## config.mk

```make
export PLATFORM = ihp-sg13g2
export DESIGN_NAME = systolic_edge_feeder
export DESIGN_NICKNAME = d
export VERILOG_FILES = /design/src/rtl/systolic_edge_feeder.sv
export SDC_FILE = /design/constraint.sdc
export NUM_CORES = 1
export LEC_CHECK = 0
export BUFFER_PORTS_ARGS = -buffer_cell sg13g2_buf_1
export CAP_MARGIN = 20
export CORE_MARGIN = 22
export CORE_UTILIZATION = 53
export DETAILED_ROUTE_END_ITERATION = 7
export GPL_TIMING_DRIVEN = 0
export MAX_ROUTING_LAYER = Metal4
export PLACE_DENSITY = 0.81
export REMOVE_ABC_BUFFERS = 1
export SLEW_MARGIN = 40
export SYNTH_ARGS = -nofsm -noshare
export SYNTH_HDL_FRONTEND = slang
export SYNTH_SLANG_ARGS = --single-unit
```

## constraint.sdc

```tcl
create_clock -name clk -period 1.3 [get_ports clk]
set_input_delay 0.26 -clock clk [delete_from_list [all_inputs] [get_ports clk]]
set_output_delay 0.26 -clock clk [all_outputs]
set_load 0.005 [all_outputs]
```

## src/rtl/systolic_edge_feeder.sv

```systemverilog
// -----------------------------------------------------------------------------
// systolic_edge_feeder
//
// Feeds one edge (left/A or top/B) of a 2-D systolic PE array. Accepts one
// K-step vector per beat over valid/ready and applies a triangular skew so
// lane i reaches the array i cycles later than lane 0. Each tile is framed by
// a one-cycle clear_all pulse before the first beat and a one-cycle done pulse
// after the last skewed element has left the edge.
//
// Parameters:
//   LANES    - number of array rows/columns fed
//   DATA_W_P - signed element width (matches DATA_W of the backbone package)
//   K_W      - width of the K-length field
//
// Ports:
//   clk, rst_n       - clock, asynchronous active-low reset
//   start, k_len     - tile start pulse and beat count, sampled in IDLE only
//   busy, done       - high outside IDLE / one-cycle tile-end pulse
//   s_valid, s_ready - input beat handshake
//   s_data           - LANES packed elements, lane i at [i*DATA_W_P +: DATA_W_P]
//   clear_all        - accumulator clear to the array
//   edge_data        - skewed elements to the array edge, same packing
//   edge_valid       - per-lane valid, skewed identically to data
//   stall_cycles     - (FEEDER_STALL_CNT_EN only) saturating count of FEED
//                      cycles that had s_ready=1 and s_valid=0
//
// Optional feature macro: FEEDER_STALL_CNT_EN
// -----------------------------------------------------------------------------
module systolic_edge_feeder #(
  parameter int LANES    = 4,
  parameter int DATA_W_P = 8,
  parameter int K_W      = 16
) (
  input  logic                      clk,
  input  logic                      rst_n,
  input  logic                      start,
  input  logic [K_W-1:0]            k_len,
  output logic                      busy,
  output logic                      done,
  input  logic                      s_valid,
  output logic                      s_ready,
  input  logic [LANES*DATA_W_P-1:0] s_data,
  output logic                      clear_all,
  output logic [LANES*DATA_W_P-1:0] edge_data,
  output logic [LANES-1:0]          edge_valid
`ifdef FEEDER_STALL_CNT_EN
  ,
  output logic [31:0]               stall_cycles
`endif
);

  localparam int FW = $clog2(LANES + 1);

  typedef enum logic [2:0] {
    ST_IDLE  = 3'd0,
    ST_CLEAR = 3'd1,
    ST_FEED  = 3'd2,
    ST_FLUSH = 3'd3,
    ST_DONE  = 3'd4
  } state_t;

  state_t         state_r;
  state_t         state_s;
  logic [K_W-1:0] remaining_r;
  logic [FW-1:0]  flush_cnt_r;
  logic           accept_s;

  // s_ready is a registered decode of the FEED state, so this is the beat handshake
  assign accept_s = s_valid && s_ready;

  // Next-state logic for the tile framing FSM
  always_comb begin
    state_s = state_r;
    case (state_r)
      ST_IDLE: begin
        if (start) state_s = ST_CLEAR;
        else       state_s = ST_IDLE;
      end
      ST_CLEAR: begin
        if (remaining_r != {K_W{1'b0}}) state_s = ST_FEED;
        else                            state_s = ST_DONE;
      end
      ST_FEED: begin
        if (accept_s && (remaining_r == K_W'(1))) state_s = ST_FLUSH;
        else                                      state_s = ST_FEED;
      end
      ST_FLUSH: begin
        // LANES flush cycles let the deepest lane drain its last element
        if (flush_cnt_r == FW'(LANES - 1)) state_s = ST_DONE;
        else                               state_s = ST_FLUSH;
      end
      ST_DONE: begin
        state_s = ST_IDLE;
      end
      default: begin
        state_s = ST_IDLE;
      end
    endcase
  end

  // State register and outputs registered from the next-state decode
  always_ff @(posedge clk or negedge rst_n) begin
    if (!rst_n) begin
      state_r   <= ST_IDLE;
      busy      <= 1'b0;
      clear_all <= 1'b0;
      s_ready   <= 1'b0;
      done      <= 1'b0;
    end else begin
      state_r   <= state_s;
      busy      <= (state_s != ST_IDLE);
      clear_all <= (state_s == ST_CLEAR);
      s_ready   <= (state_s == ST_FEED);
      done      <= (state_s == ST_DONE);
    end
  end

  // Remaining-beat and flush counters
  always_ff @(posedge clk or negedge rst_n) begin
    if (!rst_n) begin
      remaining_r <= {K_W{1'b0}};
      flush_cnt_r <= FW'(0);
    end else begin
      case (state_r)
        ST_IDLE: begin
          if (start) remaining_r <= k_len;
        end
        ST_FEED: begin
          if (accept_s) remaining_r <= remaining_r - K_W'(1);
        end
        default: begin
          remaining_r <= remaining_r;
        end
      endcase
      if (state_r == ST_FLUSH) flush_cnt_r <= flush_cnt_r + FW'(1);
      else                     flush_cnt_r <= FW'(0);
    end
  end

  // Triangular skew: lane i is a free-running shift register of depth i+1.
  // Non-accept cycles inject zero data so holes never carry stale values.
  for (genvar i = 0; i < LANES; i++) begin : g_lane
    logic [DATA_W_P-1:0] sr_data  [0:i];
    logic                sr_valid [0:i];

    // Per-lane shift register, shifts every cycle regardless of state
    always_ff @(posedge clk or negedge rst_n) begin
      if (!rst_n) begin
        for (int j = 0; j <= i; j++) begin
          sr_data[j]  <= {DATA_W_P{1'b0}};
          sr_valid[j] <= 1'b0;
        end
      end else begin
        sr_data[0]  <= accept_s ? s_data[i*DATA_W_P +: DATA_W_P] : {DATA_W_P{1'b0}};
        sr_valid[0] <= accept_s;
        for (int j = 1; j <= i; j++) begin
          sr_data[j]  <= sr_data[j-1];
          sr_valid[j] <= sr_valid[j-1];
        end
      end
    end

    assign edge_data[i*DATA_W_P +: DATA_W_P] = sr_data[i];
    assign edge_valid[i]                     = sr_valid[i];
  end

`ifdef FEEDER_STALL_CNT_EN
  // Saturating stall counter, cleared at the start of each tile
  always_ff @(posedge clk or negedge rst_n) begin
    if (!rst_n) begin
      stall_cycles <= 32'd0;
    end else if (state_r == ST_CLEAR) begin
      stall_cycles <= 32'd0;
    end else if (s_ready && !s_valid && (stall_cycles != 32'hFFFF_FFFF)) begin
      stall_cycles <= stall_cycles + 32'd1;
    end else begin
      stall_cycles <= stall_cycles;
    end
  end
`endif

endmodule

```

==> results of run 1 <==
## through the flow
step           worst slack, ps  TNS (ps)  hold slack, ps  utilization
2_1_floorplan           -99.52    -736.8           183.6            -
3_3_place_gp             -1603   -179090           183.7       0.5649
3_5_place_dp            -270.7     -3795           184.2       0.5864
4_1_cts                  1.368         0           54.45       0.6214
5_1_grt                 -1.081    -1.081           39.78       0.6252
6_report                 82.67         0           68.25       0.6252
## registers in the layout, summed over array words and instances, names as in the netlist
name             cells
edge_data           24
state_r              2
s_ready              1
busy                 1
flush_cnt_r          3
g_lane.sr_valid      2
clear_all            1
edge_valid           2
done                 1
g_lane.sr_data      56
remaining_r         16
## cell usage in the layout (no fill, tap or decap), types with 2 or more instances in the layout
| cell | n |
|---|---|
| a22oi_1 | 11 |
| buf_8 | 16 |
| o21ai_1 | 21 |
| nand2_1 | 6 |
| and2_1 | 34 |
| nand3_1 | 10 |
| or2_1 | 2 |
| nor4_2 | 4 |
| a21o_1 | 11 |
| nand3b_1 | 2 |
| buf_1 | 124 |
| or4_1 | 2 |
| nor4_1 | 4 |
| nand4_1 | 9 |
| nor3_1 | 11 |
| inv_1 | 19 |
| buf_4 | 7 |
| nor2_1 | 19 |
| a21oi_1 | 18 |
| dfrbpq_1 | 109 |
| buf_2 | 8 |
## final timing paths
check                                                  endpoint  slack (ps)
worst max-delay path                             done$_DFF_PN0_          80
worst min-delay path             g_lane[1].sr_data[9]$_DFF_PN0_          70
worst max register to register                   done$_DFF_PN0_          80
worst min register to register  g_lane[3].sr_data[23]$_DFF_PN0_         190
max in group asynchronous       g_lane[3].sr_data[16]$_DFF_PN0_         250
min in group asynchronous       g_lane[1].sr_data[14]$_DFF_PN0_         420
## metal layers
| layer | routed length, microns | vias up |
|---|---|---|
| Metal1 | - | 1467 |
| Metal2 | 7019 | 1205 |
| Metal3 | 5025 | 96 |
| Metal4 | 513 | 0 |
| Metal5 | 0 | - |
## worst max-delay path, stage by stage (launching register included)
cell	delay [ps]
dfrbpq_1	240
nor4_2	220
buf_2	180
nand4_1	190
mux2_2	210
nor3_2	60
## layout make-up
class	count	area share
Sequential cell	109	0.6172
Multi-Input combinational cell	175	0.2022
Timing Repair Buffer	138	0.1225
Clock buffer	17	0.04530
Inverter	17	0.01091
Clock inverter	3	0.001888
## report_power, final
group	internal, mW	switching [mW]
registers	5.46	0.272
logic	0.560	0.749
clock network	0.934	0.740
total	6.95	1.76
## repair_timing
item                                   in CTS  in global routing
setup buffers                               4                  3
setup endpoints to repair                  17                 18
pin swaps                                   1                  2
resized for setup                          15                  7
endpoints found under the hold margin       0                  0
## kinds of logic (layout without fill, tap and decap cells)
group           count (synthesis)  in the layout  share of synthesized area
mux                             2              2                   0.005125
compound gates                 62             62                    0.08438
flops                         109            109                     0.7182
buf+inv                        55            175                    0.05003
simple gates                  110            110                     0.1403
xor+xnor                        1              1                   0.001952
==> results.yml, run 1 <==
synth:
  syn-cell-area_sq_um: 7435
  synth_cell_type_count: 29
  yosysTopAreaCell: "dfrbpq_1"
  synth_top_area_frac: 0.7182
  synthTopCellsByCount: "109 x dfrbpq_1, 36 x buf_1, 34 x and2_1"
  yosys_most_used_dff: "dfrbpq_1"
  ys_ff_latch: 109
  syn_area_per_cell_sq_um: 21.93
  synth.area.top_cells: "dfrbpq_1 72%, and2_1 4.1%, buf_1 3.5%"
  yosysMostFrequentCell: "dfrbpq_1"
  synth_warnings: 1
  yosysSeqAreaShare: 0.7182
  postSynthCellCount: 339
final_layout:
  ff_latch_area_sq_um: 5340
  fill_cells: 661
  multiInputGateArea_sq_um: 1749
  area_growth_pct: 16.35
  drive_above_1_share: 0.08715
  design_area_sq_um: 8651
  fin_cells: 459
  diodes: 0
  nNetsFinal: 510
floorplan:
  io_pins: 92
  die_h_microns: 162.4
  start_util: 0.5374
  die_x_microns: 162.4
  tapcell.inserted: 0
  core-area_sq_um: 13840
  fp-row-count: 31
  fp.dieArea_sq_um: 26390
sta:
  drv_fanout: 1
  fmax_ghz: 0.8215
  fin_crit_sh: 0.9364
  hold_viol_final: 0
  finalSetupViolations: 0
  slew_violations: 0
  fin_crit_ps: 1217
  tightestPinTransition_ps: 328.0
  slew_headroom: 0.8692
  skew_ps: 2.679
pwr:
  ir_worst_vdd_mv: 24.56
  power_mw: 8.712
  p_per_area_nw_per_um2: 1007
  power_leakage_nw: 376.1
route:
  vias: 2768
  remaining_drc_errors: 0
  routed_via_density: 6.031
  dr.pass1.iters: 4
  drt_iter0_drc: 140
  post_drt_wl_per_cell_microns: 27.36
  drtAntennaViolNets: 0
  routed_wirelength_microns: 12560
cts:
  cts_sinks: 109
  cts_tree: "done"
  clk_latency_ps: 330
  clock_path_buffers: 2
  cts_hold_buf: 0
  cts.clk_slew.worst_paths_ps: 40
  htreeDepth: 4
  cts_root_buf: "buf_4"
  numCtsBuffers: 17
worst_setup_path:
  cp.required_ps: 1500
  worstSetupStartpointType: "flip-flop"
  timing.rr.start: "remaining_r[0]$_DFFE_PN0P_"
  cp.arrival_ps: 1420
  crit_type: "flip-flop to flip-flop"
  worst-path-max-fanout: 8
  startpoint: "remaining_r[0]$_DFFE_PN0P_"
  cp-end-kind: "flip-flop"
  reg2regPathDepth: 5
global_route:
  grt_pass1_wl_microns: 20070
  grt_pass1_vias: 2879
  grt_use_metal3: 0.09512
  use_metal4: 0
  grt_max_degree: 17
  globalRouteOverflowTotal: 0
  grt_use_metal2: 0.1885
  antenna_found_initial: 0
  grtUsageTotal: 0.09459
  busiest_layer: "Metal2"
status:
  outcome: "finished, violations left"
  violations: "max-fanout violations"
place:
  port_buffers: 91
  dp.cells: 433
  gp_congestion: 0.6595
  post-dp-hpwl_microns: 9906
  place_area_sq_um: 8114
hold_path:
  whs_path_depth: 2
  min-delay-start: "s_data[9]"
  hp-class: "primary input to flip-flop"
job:
  drv_cap: 0
Power figures use the tool's default switching activity.
==> inputs of run 2 (changes only) <==
- MAX_ROUTING_LAYER: Metal4 -> not set
- TNS_END_PERCENT: not set -> 30
==> results.yml, run 2 (synthesis results as in run 1) <==
floorplan:
  core-area_sq_um: 13840
  fp.dieArea_sq_um: 26390
  die_x_microns: 162.4
  io_pins: 92
  die_h_microns: 162.4
  fp-row-count: 31
  start_util: 0.5374
  tapcell.inserted: 0
sta:
  setup_ws_ps: 68.12
  skew_ps: 2.908
  fmax_ghz: 0.8118
  slew_headroom: 0.8680
  drv_fanout: 1
  hold_viol_final: 0
  tightestPinTransition_ps: 330.9
  fin_crit_ps: 1232
  fin_crit_sh: 0.9476
  finalSetupViolations: 0
  slew_violations: 0
  rsz0062_at_grt: "yes"
pwr:
  power_leakage_nw: 376.4
  power_mw: 8.722
  ir_worst_vdd_mv: 24.61
  p_per_area_nw_per_um2: 1009
job:
  drv_cap: 0
place:
  gp_congestion: 0.5299
  port_buffers: 91
  place_ws_ps: -270.7
  post-dp-hpwl_microns: 9906
worst_setup_path:
  startpoint: "remaining_r[1]$_DFFE_PN0P_"
  worstSetupStartpointType: "flip-flop"
  crit_type: "flip-flop to flip-flop"
  cp.required_ps: 1500
  worst-path-max-fanout: 8
  timing.rr.start: "remaining_r[1]$_DFFE_PN0P_"
  cp-end-kind: "flip-flop"
  cp.arrival_ps: 1430
status:
  outcome: "finished, violations left"
  violations: "max-fanout violations"
cts:
  numCtsBuffers: 17
  cts_sinks: 109
  cts.clk_slew.worst_paths_ps: 40
  cts_tree: "done"
  cts_root_buf: "buf_4"
  clock_path_buffers: 2
  clk_latency_ps: 330
  htreeDepth: 4
route:
  drtAntennaViolNets: 0
  vias: 2769
  drt_iter0_drc: 132
  dr.pass1.iters: 4
  routed_via_density: 6.046
  routed_wirelength_microns: 12620
  post_drt_wl_per_cell_microns: 27.55
  remaining_drc_errors: 0
final_layout:
  ff_latch_area_sq_um: 5340
  drive_above_1_share: 0.08734
  layout_commonest_cell: "buf_1"
  layout_common_cells: "123 x buf_1, 109 x dfrbpq_1, 34 x and2_1"
  nNetsFinal: 509
  largest_reg_flops: 56
  fill_cells: 662
  largest_register: "g_lane.sr_data"
  area_growth_pct: 16.25
  multiInputGateArea_sq_um: 1749
  diodes: 0
global_route:
  grt_pass1_vias: 2860
  antenna_found_initial: 0
  grt_pass1_wl_microns: 20050
  globalRouteOverflowTotal: 0
  busiest_layer: "Metal2"
  grt_max_degree: 17
  use_metal4: 0
  grt_use_metal2: 0.1888
  grtUsageTotal: 0.06811
  grt_use_metal3: 0.09512
hold_path:
  min-delay-start: "s_data[9]"
  hp-class: "primary input to flip-flop"
[run 2: cell count changes in the layout (fill, tap and decap cells not counted)]
cell   before  now
buf_1     124  123
[run 2: per-stage QoR]
stage	cells	hold WS (ps)	utilization	TNS [ps]	instance area [sq um]
after CTS	455	54.45	0.6218	0	8604
after floorplan	301	183.6	-	-736.8	7156
final	458	69.02	0.6247	0	8644
after detailed placement	433	184.2	0.5864	-3795	8114
after global routing	458	39.78	0.6247	-14.44	8644
after global placement	392	183.7	0.5649	-179090	7816
[run 2: metal layers]
metal / up-vias / routed length (microns)
Metal2: 1217 / 7175
Metal1: 1461 / -
Metal3: 89 / 4988
Metal4: 2 / 446
Metal5: - / 9
[run 2: path summary, 6_finish.rpt]
path / end / slack, ps / cells after the start
worst max register to register: remaining_r[14]$_DFFE_PN0P_ / 70 / 5
worst min-delay path: g_lane[1].sr_data[9]$_DFF_PN0_ / 70 / 2
worst min register to register: edge_data[30]$_DFF_PN0_ / 190 / 0
worst max-delay path: remaining_r[14]$_DFFE_PN0P_ / 70 / 5
max in group asynchronous: g_lane[2].sr_data[20]$_DFF_PN0_ / 280 / 6
min in group asynchronous: g_lane[1].sr_data[14]$_DFF_PN0_ / 410 / 3
[run 2: power by group]
group	internal [mW]	total, mW	switching [mW]
Combinational	0.560	1.31	0.753
Clock	0.935	1.67	0.740
Sequential	5.46	5.73	0.278
Total	6.95	8.72	1.77
[run 2: worst max-delay path, stage by stage (launching register included)]
cell and delay (ps):
dfrbpq_1 240, nor4_2 210, buf_2 180, nand4_1 210
nor3_1 170, a221oi_1 90
[run 2: timing repair]
item,CTS,global route
setup endpoints to repair,17,17
setup buffers,3,3
hold buffers,0,0
pin swaps,1,2
gates resized for setup,17,5
[run 2: final cells by class]
class	instances	area share
Clock inverter	3	0.001889
Multi-Input combinational cell	175	0.2024
Inverter	17	0.01092
Timing Repair Buffer	137	0.1217
Sequential cell	109	0.6178
Clock buffer	17	0.04534
==> inputs of run 3 (changes only) <==
- CTS_BUF_LIST: not set -> sg13g2_buf_4 sg13g2_buf_8 sg13g2_buf_16
==> results.yml, run 3 (synthesis results as in run 1) <==
place:
  place_area_sq_um: 8114
  gp_congestion: 0.5299
  place_ws_ps: -270.7
  post-dp-hpwl_microns: 9906
  port_buffers: 91
final_layout:
  largest_reg_flops: 56
  area_growth_pct: 28.18
  drive_above_1_share: 0.08147
  layout_common_cells: "123 x buf_1, 109 x dfrbpq_1, 34 x and2_1"
  design_area_sq_um: 9531
  post-route-util: 0.6888
  largest_register: "g_lane.sr_data"
  layout_commonest_cell: "buf_1"
  diodes: 0
  nNetsFinal: 542
floorplan:
  die_h_microns: 162.4
  die_x_microns: 162.4
  tapcell.inserted: 0
  core-area_sq_um: 13840
  io_pins: 92
  fp-row-count: 31
  start_util: 0.5374
  fp.dieArea_sq_um: 26390
sta:
  fmax_ghz: 0.8191
  finalSetupTns_ps: 0
  fin_crit_ps: 1221
  fin_crit_sh: 0.9392
  tightestPinTransition_ps: 335.8
  hold_viol_final: 0
  slew_violations: 0
  rsz0062_at_grt: "yes"
  skew_ps: 2.966
  drv_fanout: 1
  slew_headroom: 0.8661
  finalSetupViolations: 0
  setup_ws_ps: 79.09
route:
  routed_via_density: 6.002
  remaining_drc_errors: 0
  dr.pass1.iters: 4
  post_drt_wl_per_cell_microns: 27.44
  routed_wirelength_microns: 13470
  drtAntennaViolNets: 0
  drt_iter0_drc: 152
  vias: 2947
pwr:
  power_leakage_nw: 349.2
  ir_worst_vdd_mv: 11.88
  p_per_area_nw_per_um2: 1039
worst_setup_path:
  cp_num_buf_inv: 0
  crit_type: "flip-flop to flip-flop"
  slowest_stage: "nor4_2"
  cp-end-kind: "flip-flop"
  crit_chain: "nor4_2 -> nand4_1 -> mux2_2 -> nor3_2"
  worst-path-max-fanout: 7
  reg2regPathDepth: 4
  r2r_setup_slack_ps: 80
  max_stage_delay_ps: 330
  cp.depth: 4
  worstSetupStartpointType: "flip-flop"
  cp.arrival_ps: 1550
  cp.required_ps: 1630
  cp_top_family: "simple AND/OR/NAND/NOR gates"
hold_path:
  hp-class: "primary input to flip-flop"
  whs_path_depth: 3
global_route:
  grt_pass1_vias: 3029
  antenna_found_initial: 0
  globalRouteOverflowTotal: 0
  grt_pass1_wl_microns: 21350
  grtUsageTotal: 0.07200
  grt_max_degree: 17
cts:
  cts_sinks: 109
  clock_path_buffers: 2
  cts_root_buf: "buf_4"
  htreeDepth: 4
  clk_latency_ps: 450
  numCtsBuffers: 17
  cts.clk_slew.worst_paths_ps: 40
  cts_tree: "done"
status:
  outcome: "finished, violations left"
  violations: "max-fanout violations"
job:
  drv_cap: 0
-- run 3: cell count changes in the layout (fill, tap and decap cells not counted), sizes merged --
cell / previous run / this run
dlygate4sd3: 0 / 33
-- run 3: cell type report --
type                    instances  area [sq um]
clock buffers                  17         740.3
clock inverters                 3         16.33
fillers                       580          4306
inverters                      17         94.35
multi-input cells             175          1749
flip-flops and latches        109          5340
repair buffers                170          1591
-- run 3: tightest hold or removal path, delay by kind of cell --
kind | cells | cell delay [ps]
buffers and inverters | 2 | 140
AOI/OAI and AO/OA | 1 | 60
-- run 3: stage by stage --
step	power, mW	std cells	hold slack, ps
after floorplan	6.404	301	183.6
after global placement	6.827	392	183.7
after detailed placement	6.992	433	184.2
after CTS	9.920	488	32.20
after global routing	10.28	491	40.81
final	9.903	491	40.67
-- run 3: worst paths after layout --
check,startpoint,to
setup / recovery,remaining_r[6]$_DFFE_PN0P_,done$_DFF_PN0_
hold / removal,start,busy$_DFF_PN0_
setup reg to reg,remaining_r[6]$_DFFE_PN0P_,done$_DFF_PN0_
hold reg to reg,g_lane[2].sr_data[10]$_DFF_PN0_,edge_data[18]$_DFF_PN0_
max in group asynchronous,rst_n,g_lane[3].sr_data[24]$_DFF_PN0_
min in group asynchronous,rst_n,g_lane[1].sr_data[9]$_DFF_PN0_
-- run 3: layer usage --
layer / share of wire / global-route usage / wire, microns / vias to the layer above
Metal4: 0.034 / 0.0008694 / 461 / 0
Metal2: 0.58 / 0.2043 / 7821 / 1331
Metal3: 0.39 / 0.09632 / 5188 / 86
Metal5: 0 / 0 / 0 / -
Metal1: - / - / - / 1530
-- run 3: power breakdown --
group | switching [mW] | internal, mW
sequential | 0.279 | 5.46
clock | 0.900 | 1.88
combinational | 0.771 | 0.613
total | 1.95 | 7.95
-- run 3: timing repair --
| action | in CTS | in global routing |
|---|---|---|
| hold buffers | 33 | 0 |
| pin swaps | 1 | 2 |
| cloned | 0 | 0 |
| setup endpoints to repair | 17 | 17 |
| resized for setup | 17 | 5 |
| setup buffers | 3 | 3 |
| hold endpoints to repair | 33 | 0 |
